## src/rtl/reg_file_pkg.sv

```systemverilog
// Shared defaults and the bypass-resolution helper for the multi-port register file.
package reg_file_pkg;

  localparam int DEF_DATA_W = 32;
  localparam int DEF_ADDR_W = 5;
  localparam int DEF_NUM_RD = 3;

  // Helper operates on the widest supported shape; callers zero-extend in and truncate out.
  localparam int MAX_DATA_W = 64;
  localparam int MAX_ADDR_W = 16;

  function automatic logic [MAX_DATA_W-1:0] bypass_data(
    input logic [MAX_ADDR_W-1:0] ra,
    input logic                  we0,
    input logic [MAX_ADDR_W-1:0] wa0,
    input logic [MAX_DATA_W-1:0] wd0,
    input logic                  we1,
    input logic [MAX_ADDR_W-1:0] wa1,
    input logic [MAX_DATA_W-1:0] wd1,
    input logic [MAX_DATA_W-1:0] stored
  );
    logic [MAX_DATA_W-1:0] res;
    if (we1 && (wa1 == ra)) begin
      res = wd1;
    end else if (we0 && (wa0 == ra)) begin
      res = wd0;
    end else begin
      res = stored;
    end
    return res;
  endfunction

endpackage

```

## src/rtl/reg_file_mp_if.sv

```systemverilog
// Bus bundle for reg_file_mp: two write ports, packed read ports, issue and scoreboard status.
interface reg_file_mp_if
  import reg_file_pkg::*;
#(
  parameter int DATA_W = DEF_DATA_W,
  parameter int ADDR_W = DEF_ADDR_W,
  parameter int NUM_RD = DEF_NUM_RD
);

  logic                     we0;
  logic [ADDR_W-1:0]        wa0;
  logic [DATA_W-1:0]        wd0;
  logic                     we1;
  logic [ADDR_W-1:0]        wa1;
  logic [DATA_W-1:0]        wd1;
  logic [NUM_RD*ADDR_W-1:0] ra;
  logic [NUM_RD*DATA_W-1:0] rd;
  logic [NUM_RD-1:0]        rpend;
  logic                     iss_v;
  logic [ADDR_W-1:0]        iss_a;
  logic [ADDR_W:0]          pend_cnt;

  modport master (
    output we0, wa0, wd0, we1, wa1, wd1, ra, iss_v, iss_a,
    input  rd, rpend, pend_cnt
  );

  modport slave (
    input  we0, wa0, wd0, we1, wa1, wd1, ra, iss_v, iss_a,
    output rd, rpend, pend_cnt
  );

endinterface

```

## src/rtl/reg_scoreboard.sv

```systemverilog
// Pending-bit scoreboard: issue sets, writes clear, with an incrementally maintained population count.
module reg_scoreboard #(
  parameter int ADDR_W = 5,
  parameter int NUM_RD = 3
) (
  input  logic                     clk,
  input  logic                     reset,
  input  logic                     i_clr0,
  input  logic [ADDR_W-1:0]        i_ca0,
  input  logic                     i_clr1,
  input  logic [ADDR_W-1:0]        i_ca1,
  input  logic                     i_set,
  input  logic [ADDR_W-1:0]        i_sa,
  input  logic [NUM_RD*ADDR_W-1:0] i_ra,
  output logic [NUM_RD-1:0]        o_rpend,
  output logic [ADDR_W:0]          o_pend_cnt
);

  localparam int DEPTH = 32'sd1 << ADDR_W;

  logic [DEPTH-1:0] r_pend;
  logic [ADDR_W:0]  r_cnt;
  logic [ADDR_W:0]  w_inc;
  logic [ADDR_W:0]  w_dec0;
  logic [ADDR_W:0]  w_dec1;
  logic             w_hit0;
  logic             w_hit1;

  // A cleared entry that is also being set stays pending, so it never counts as a decrement;
  // both write ports hitting the same entry count as one clear.
  assign w_hit0 = i_clr0 && r_pend[i_ca0] && !(i_set && (i_ca0 == i_sa));
  assign w_hit1 = i_clr1 && r_pend[i_ca1] && !(i_set && (i_ca1 == i_sa))
                  && !(i_clr0 && (i_ca0 == i_ca1));
  assign w_inc  = {{ADDR_W{1'b0}}, (i_set && !r_pend[i_sa])};
  assign w_dec0 = {{ADDR_W{1'b0}}, w_hit0};
  assign w_dec1 = {{ADDR_W{1'b0}}, w_hit1};

  always_ff @(posedge clk or posedge reset) begin
    if (reset) begin
      r_pend <= {DEPTH{1'b0}};
      r_cnt  <= {(ADDR_W+1){1'b0}};
    end else begin
      if (i_clr0) begin
        r_pend[i_ca0] <= 1'b0;
      end
      if (i_clr1) begin
        r_pend[i_ca1] <= 1'b0;
      end
      if (i_set) begin
        r_pend[i_sa] <= 1'b1;
      end
      r_cnt <= r_cnt + w_inc - w_dec0 - w_dec1;
    end
  end

  // Same-cycle writes mask the pending bit; the same-cycle issue does not show up until the edge.
  always_comb begin
    o_rpend = {NUM_RD{1'b0}};
    for (int k = 0; k < NUM_RD; k++) begin
      o_rpend[k] = r_pend[i_ra[k*ADDR_W +: ADDR_W]]
                   && !(i_clr0 && (i_ca0 == i_ra[k*ADDR_W +: ADDR_W]))
                   && !(i_clr1 && (i_ca1 == i_ra[k*ADDR_W +: ADDR_W]));
    end
  end

  assign o_pend_cnt = r_cnt;

endmodule

```

## src/rtl/reg_file_mp.sv

```systemverilog
// Two-write, multi-read register file with same-cycle write bypass and an issue scoreboard.
module reg_file_mp
  import reg_file_pkg::*;
#(
  parameter int DATA_W   = DEF_DATA_W,
  parameter int ADDR_W   = DEF_ADDR_W,
  parameter int NUM_RD   = DEF_NUM_RD,
  parameter int ZERO_REG = 1
) (
  input logic           clk,
  input logic           reset,
  reg_file_mp_if.slave  bus
);

  localparam int DEPTH = 32'sd1 << ADDR_W;

  logic [DATA_W-1:0]        r_mem [DEPTH];
  logic                     w_we0;
  logic                     w_we1;
  logic                     w_iss;
  logic [NUM_RD*DATA_W-1:0] w_rd;

  function automatic logic writable(input logic [ADDR_W-1:0] a);
    return !((ZERO_REG != 32'sd0) && (a == {ADDR_W{1'b0}}));
  endfunction

  // Effective enables: entry 0 is inert when hardwired, and nothing acts while reset is held.
  assign w_we0 = !reset && bus.we0 && writable(bus.wa0);
  assign w_we1 = !reset && bus.we1 && writable(bus.wa1);
  assign w_iss = !reset && bus.iss_v && writable(bus.iss_a);

  // Port 1 is assigned last so it wins a same-address collision.
  always_ff @(posedge clk or posedge reset) begin
    if (reset) begin
      for (int i = 0; i < DEPTH; i++) begin
        r_mem[i] <= {DATA_W{1'b0}};
      end
    end else begin
      if (w_we0) begin
        r_mem[bus.wa0] <= bus.wd0;
      end
      if (w_we1) begin
        r_mem[bus.wa1] <= bus.wd1;
      end
    end
  end

  always_comb begin
    w_rd = {(NUM_RD*DATA_W){1'b0}};
    for (int k = 0; k < NUM_RD; k++) begin
      if (reset) begin
        w_rd[k*DATA_W +: DATA_W] = {DATA_W{1'b0}};
      end else begin
        w_rd[k*DATA_W +: DATA_W] = DATA_W'(bypass_data(
          MAX_ADDR_W'(bus.ra[k*ADDR_W +: ADDR_W]),
          w_we0, MAX_ADDR_W'(bus.wa0), MAX_DATA_W'(bus.wd0),
          w_we1, MAX_ADDR_W'(bus.wa1), MAX_DATA_W'(bus.wd1),
          MAX_DATA_W'(r_mem[bus.ra[k*ADDR_W +: ADDR_W]])));
      end
    end
  end

  assign bus.rd = w_rd;

  reg_scoreboard #(
    .ADDR_W (ADDR_W),
    .NUM_RD (NUM_RD)
  ) u_scoreboard (
    .clk        (clk),
    .reset      (reset),
    .i_clr0     (w_we0),
    .i_ca0      (bus.wa0),
    .i_clr1     (w_we1),
    .i_ca1      (bus.wa1),
    .i_set      (w_iss),
    .i_sa       (bus.iss_a),
    .i_ra       (bus.ra),
    .o_rpend    (bus.rpend),
    .o_pend_cnt (bus.pend_cnt)
  );

endmodule
```

## src/flat_wrapper.sv

```systemverilog
// flat-port wrapper written by rule: the top's interface ports become plain ports
module reg_file_mp_flat import reg_file_pkg::*;
#(
  parameter int DATA_W   = DEF_DATA_W,
  parameter int ADDR_W   = DEF_ADDR_W,
  parameter int NUM_RD   = DEF_NUM_RD,
  parameter int ZERO_REG = 1
)
  (clk, reset, bus_we0, bus_wa0, bus_wd0, bus_we1, bus_wa1, bus_wd1, bus_ra, bus_iss_v, bus_iss_a, bus_rd, bus_rpend, bus_pend_cnt);
  reg_file_mp_if #(.DATA_W(DATA_W), .ADDR_W(ADDR_W), .NUM_RD(NUM_RD)) bus_i ();
  input logic clk;
  input logic reset;
  input wire logic [$bits(bus_i.we0)-1:0] bus_we0;
  input wire logic [$bits(bus_i.wa0)-1:0] bus_wa0;
  input wire logic [$bits(bus_i.wd0)-1:0] bus_wd0;
  input wire logic [$bits(bus_i.we1)-1:0] bus_we1;
  input wire logic [$bits(bus_i.wa1)-1:0] bus_wa1;
  input wire logic [$bits(bus_i.wd1)-1:0] bus_wd1;
  input wire logic [$bits(bus_i.ra)-1:0] bus_ra;
  input wire logic [$bits(bus_i.iss_v)-1:0] bus_iss_v;
  input wire logic [$bits(bus_i.iss_a)-1:0] bus_iss_a;
  output wire logic [$bits(bus_i.rd)-1:0] bus_rd;
  output wire logic [$bits(bus_i.rpend)-1:0] bus_rpend;
  output wire logic [$bits(bus_i.pend_cnt)-1:0] bus_pend_cnt;
  assign bus_i.we0 = bus_we0;
  assign bus_i.wa0 = bus_wa0;
  assign bus_i.wd0 = bus_wd0;
  assign bus_i.we1 = bus_we1;
  assign bus_i.wa1 = bus_wa1;
  assign bus_i.wd1 = bus_wd1;
  assign bus_i.ra = bus_ra;
  assign bus_i.iss_v = bus_iss_v;
  assign bus_i.iss_a = bus_iss_a;
  assign bus_rd = bus_i.rd;
  assign bus_rpend = bus_i.rpend;
  assign bus_pend_cnt = bus_i.pend_cnt;
  reg_file_mp #(.DATA_W(DATA_W), .ADDR_W(ADDR_W), .NUM_RD(NUM_RD), .ZERO_REG(ZERO_REG)) u_core (.clk(clk), .reset(reset), .bus(bus_i));
endmodule
```

## config.mk

```make
export PLATFORM = asap7
export DESIGN_NAME = reg_file_mp_flat
export DESIGN_NICKNAME = d
export VERILOG_FILES = /design/src/rtl/reg_file_pkg.sv /design/src/rtl/reg_file_mp_if.sv /design/src/rtl/reg_scoreboard.sv /design/src/rtl/reg_file_mp.sv /design/src/flat_wrapper.sv
export SDC_FILE = /design/constraint.sdc
export NUM_CORES = 2
export LEC_CHECK = 0
export BUFFER_PORTS_ARGS = -buffer_cell BUFx4_ASAP7_75t_R
export CELL_PAD_IN_SITES_DETAIL_PLACEMENT = 1
export CELL_PAD_IN_SITES_GLOBAL_PLACEMENT = 1
export CORE_ASPECT_RATIO = 0.6
export CORE_MARGIN = 1
export CORE_UTILIZATION = 50
export CORNER = BC
export CTS_BUF_LIST = BUFx8_ASAP7_75t_R
export CTS_CLUSTER_SIZE = 8
export DETAILED_ROUTE_END_ITERATION = 10
export PLACE_DENSITY_LB_ADDON = 0.1
export SKIP_LAST_GASP = 1
export SYNTH_ARGS = -nofsm -noshare
export SYNTH_HDL_FRONTEND = slang
export SYNTH_SLANG_ARGS = --single-unit
```

## constraint.sdc

```tcl
# times in ps, capacitances in fF
create_clock -name clk -period 6820 [get_ports clk]
set_input_delay 2046 -clock clk [delete_from_list [all_inputs] [get_ports clk]]
set_output_delay 2046 -clock clk [all_outputs]
set_load 3 [all_outputs]
```

==> summary.md <==
| Metric | Value |
|---|---|
| Routed via count | between 100k and 150k |
| Die boundary width | a little under 70 µm |
| Final worst clock skew | slightly below 3 ps |
| Number of buffers added to fix hold violations after cts | 0 |
| Total leakage power | 731 nW |
| DIE HEIGHT | approximately 42 µm |
| Worst-skew pair later-pin latency | about 100 ps |
| Data arrival at the endpoint of the critical path | 2649 ps |
| Final core utilization | 51.2% |
| Total negative slack for setup checks | 0 ps |
| Violations in the final reports | slew limit |
| Setup CP Type | input pin to output pin |
| Clock transition time at the flip-flop clock pins of the worst setup and hold paths | 10 ps |
| Maximum operating frequency | ~210 MHz |
| Buffers from clock root to sink, at most | 4 |
| Class of the tightest hold or removal check | flip-flop to flip-flop |
| Detailed-router iteration count before antenna repair | 5 |
| Cell type with the highest aggregate area in the netlist | DFFASRHQNx1 |
| Tot GR Track Use | 25.7% |
| First-pass GRT wire length | approximately 86,000 µm |
| Vias in the first global route | 109,000 |
| Top cells by area in the synthesized netlist | DFFASRHQNx1, AO221x1, OA21x2 |
| Worst-Margin Slew | 407 ps |
| Area of the mapped netlist | about 0.0014 mm² |
| Logic gate share of total power | between 40 and 50% |
| Nature of the critical path endpoint | output pin |
| Leading cell type in the layout, fill and taps excluded | OA21x2 |
| Total congestion overflow | 0 |
| Portion of the clock cycle consumed by the worst path in the final layout | between 60% and 70% |
| # resized after CTS | 0 |
| Share of layout cells above drive strength 1 | between 30% and 40% |
| Routed length per placed instance | 5.69 µm |
| Yosys Warn Count | 1 |
| Fraction of power spent switching nets | ~36% |
| Worst IR drop on VDD | 0.183 mV |
| Max-cap violation count | 0 |
| Number of distinct library cells after synthesis | 46 |
| Ports placed on the boundary | just over 200 |
| Hpwl dp | 38,600 µm |
| Share of synthesized area occupied by flip-flops and latches | 28.8% |
| Post-route minimum period | between 4000 and 5000 ps |
| Power Dens Cells | between 700 and 800 mW/mm² |
| Area of the placeable core | ~0.0027 mm² |
| Status | complete, but fails checks |
| Top library cells by usage in the layout, fill and taps aside | OA21x2, NAND2x1, OA211x2 |
| Count of buffers added by post-CTS timing repair for setup | 0 |
| H-tree lvl count | 4 |
| Switching Power | between 0.3 and 0.4 mW |
| Std cell rows | 149 |
| Final hold vios | 0 |
| Max-slew violation total from the final report | about 130 |
| Root buf cell | BUFx8 |
| Setup repair after global routing missed its margin | no |
| TritonCTS Sinks | 1,029 |
| Iteration-0 DRC count of the detailed router | roughly 6,600 |
| Count of endpoints failing setup in the final report | 0 |
| Mean number of vias per cell | between 10 and 15 |
| Avg Inst Size Synth | 0.123 µm² |
| Slew Limit Headroom | -27.3% |
| Clock network fraction of total power | 19.3% |
| Post-synthesis cell count | roughly 11,000 |
| Number of clock buffers inserted by TritonCTS | about 160 |
| Internal Power | 0.659 mW |
| Initial core utilization | 50.2% |
| GPL Wtd Cong | between 0.6 and 0.7 |
| Layout Area Growth over Synthesis | 2.09% |
| Yosys top cell area share | 28.8% |
| Total of buffers placed on input and output ports | 203 |
| Post-route DRC | 0 |
| Worst R2R Setup Slack | about 6400 ps |
| Clock tree from TritonCTS | built |
| DIE AREA | around 0.0029 mm² |
| Sequential share of power | 37.3% |
| Count of filler cells inserted in the layout | 18,400 |
| Final Routed Wirelength | between 60,000 and 70,000 µm |
| Number of diodes | 0 |
| Number of register bits inferred by synthesis | just over 1,000 |
| Endpoint required time on the critical path | roughly 4800 ps |
| Maximum number of pins on one net before global-route repair | between 150 and 200 |
| Critical Path Source Type | input pin |
| NumNets Final | ~11,000 |
| Top fanout value on the critical path | 85 |
| Remaining antenna violation count after routing | 0 |
metrics by stage:
step | cells | setup slack [ps] | power [mW] | hold WS, ps | cell area, µm²
finish | 11700 | 2125 | 1.03 | 54.1 | 1380
detailed placement | 11500 | 2232 | 0.820 | 53.6 | 1350
floorplan | 12000 | 1318 | 0.771 | 55.2 | 1400
CTS | 11700 | 2233 | 1.01 | 54.3 | 1380
global route | 11700 | 2152 | 1.05 | 56.0 | 1380
global placement | 11500 | 2238 | 0.813 | 53.6 | 1350
cells in the mapped netlist, drive strengths merged:
library cell	count
AND2	276
AND3	51
AND4	17
AND5	32
AO21	647
AO221	1161
AO222	11
AO31	1
AO32	96
AOI21	31
AOI211	47
AOI22	1
BUF	1402
DFFASRHQN	1029
FA	2
INV	672
NAND2	1298
NAND3	2
NOR2	1122
NOR3	2
OA21	1375
OA211	1166
OA31	1
OA33	1
OAI21	8
OAI22	4
OR2	118
OR3	209
OR4	149
OR5	7
TIEHI	1
XNOR2	30
XOR2	22
sequential cells by signal, summed over array words and instances (netlist names):
signal,cells
u_core.u_scoreboard.r_pend,31
u_core.r_mem,992
u_core.u_scoreboard.o_pend_cnt,6
per-layer routing:
metal  routed length, µm  part of all wire, %  global-route usage, %  vias up
M1                     -                    -                      -    39300
M2                 17600                   27                   54.8    72500
M3                 27300                   41                   45.1    20100
M4                 17200                   26                   19.7     2670
M5                  3790                  5.7                   8.14      270
M6                   428                 0.65                  0.756        6
M7                     3               0.0045                      0        -
worst paths after layout:
path                                                             startpoint                                           to  depth (start not counted)
worst max register to register      u_core.u_scoreboard.r_pend[7]$_DFF_PP0_  u_core.u_scoreboard.o_pend_cnt[5]$_DFF_PP0_                         13
min in group asynchronous                                             reset     u_core.u_scoreboard.r_pend[19]$_DFF_PP0_                          2
worst min-delay path            u_core.u_scoreboard.o_pend_cnt[5]$_DFF_PP0_  u_core.u_scoreboard.o_pend_cnt[5]$_DFF_PP0_                          2
worst max-delay path                                              bus_ra[5]                                   bus_rd[58]                         12
max in group asynchronous                                             reset                  u_core.r_mem[756]$_DFF_PP0_                          7
worst min register to register  u_core.u_scoreboard.o_pend_cnt[5]$_DFF_PP0_  u_core.u_scoreboard.o_pend_cnt[5]$_DFF_PP0_                          2
cell type report:
type                    count  area (µm²)  share of cell area [%]
inverters                 672        29.6                    2.14
repair buffers            433        44.9                    3.24
tie cells                1029        45.0                    3.25
clock inverters            10       0.525                  0.0379
flip-flops and latches   1029         390                    28.2
well taps                 449        13.1                   0.946
multi-input cells        7887         833                    60.2
clock buffers             159        27.8                    2.01
worst max-delay path: stages:
cell     delay [ps]
BUFx12           22
BUFx16f          36
INVx2            10
BUFx3            48
BUFx3            49
OA211x2          83
OR3x1            25
AO21x1           17
AND5x1           17
AO221x1          27
OA211x2          29
BUFx4            22
power groups by stage:
stage	clock network [mW]	logic [mW]	registers, mW
floorplan	0	0.384	0.387
global placement	0	0.427	0.386
detailed placement	0	0.434	0.386
CTS	0.195	0.436	0.384
global route	0.204	0.457	0.389
finish	0.200	0.448	0.386
logic make-up (layout without fill, tap and decap cells):
logic type	after synthesis	in the layout	share of synthesized area, %
simple gates	3283	3283	21.5
xor+xnor	52	52	0.616
buf+inv	2074	1274	9.99
compound gates	4550	4550	39.1
other cells	1	1029	0.00323
flops	1029	1029	28.8
fa+ha+maj	2	2	0.0301
No activity file was read; power rests on OpenSTA's default activity.
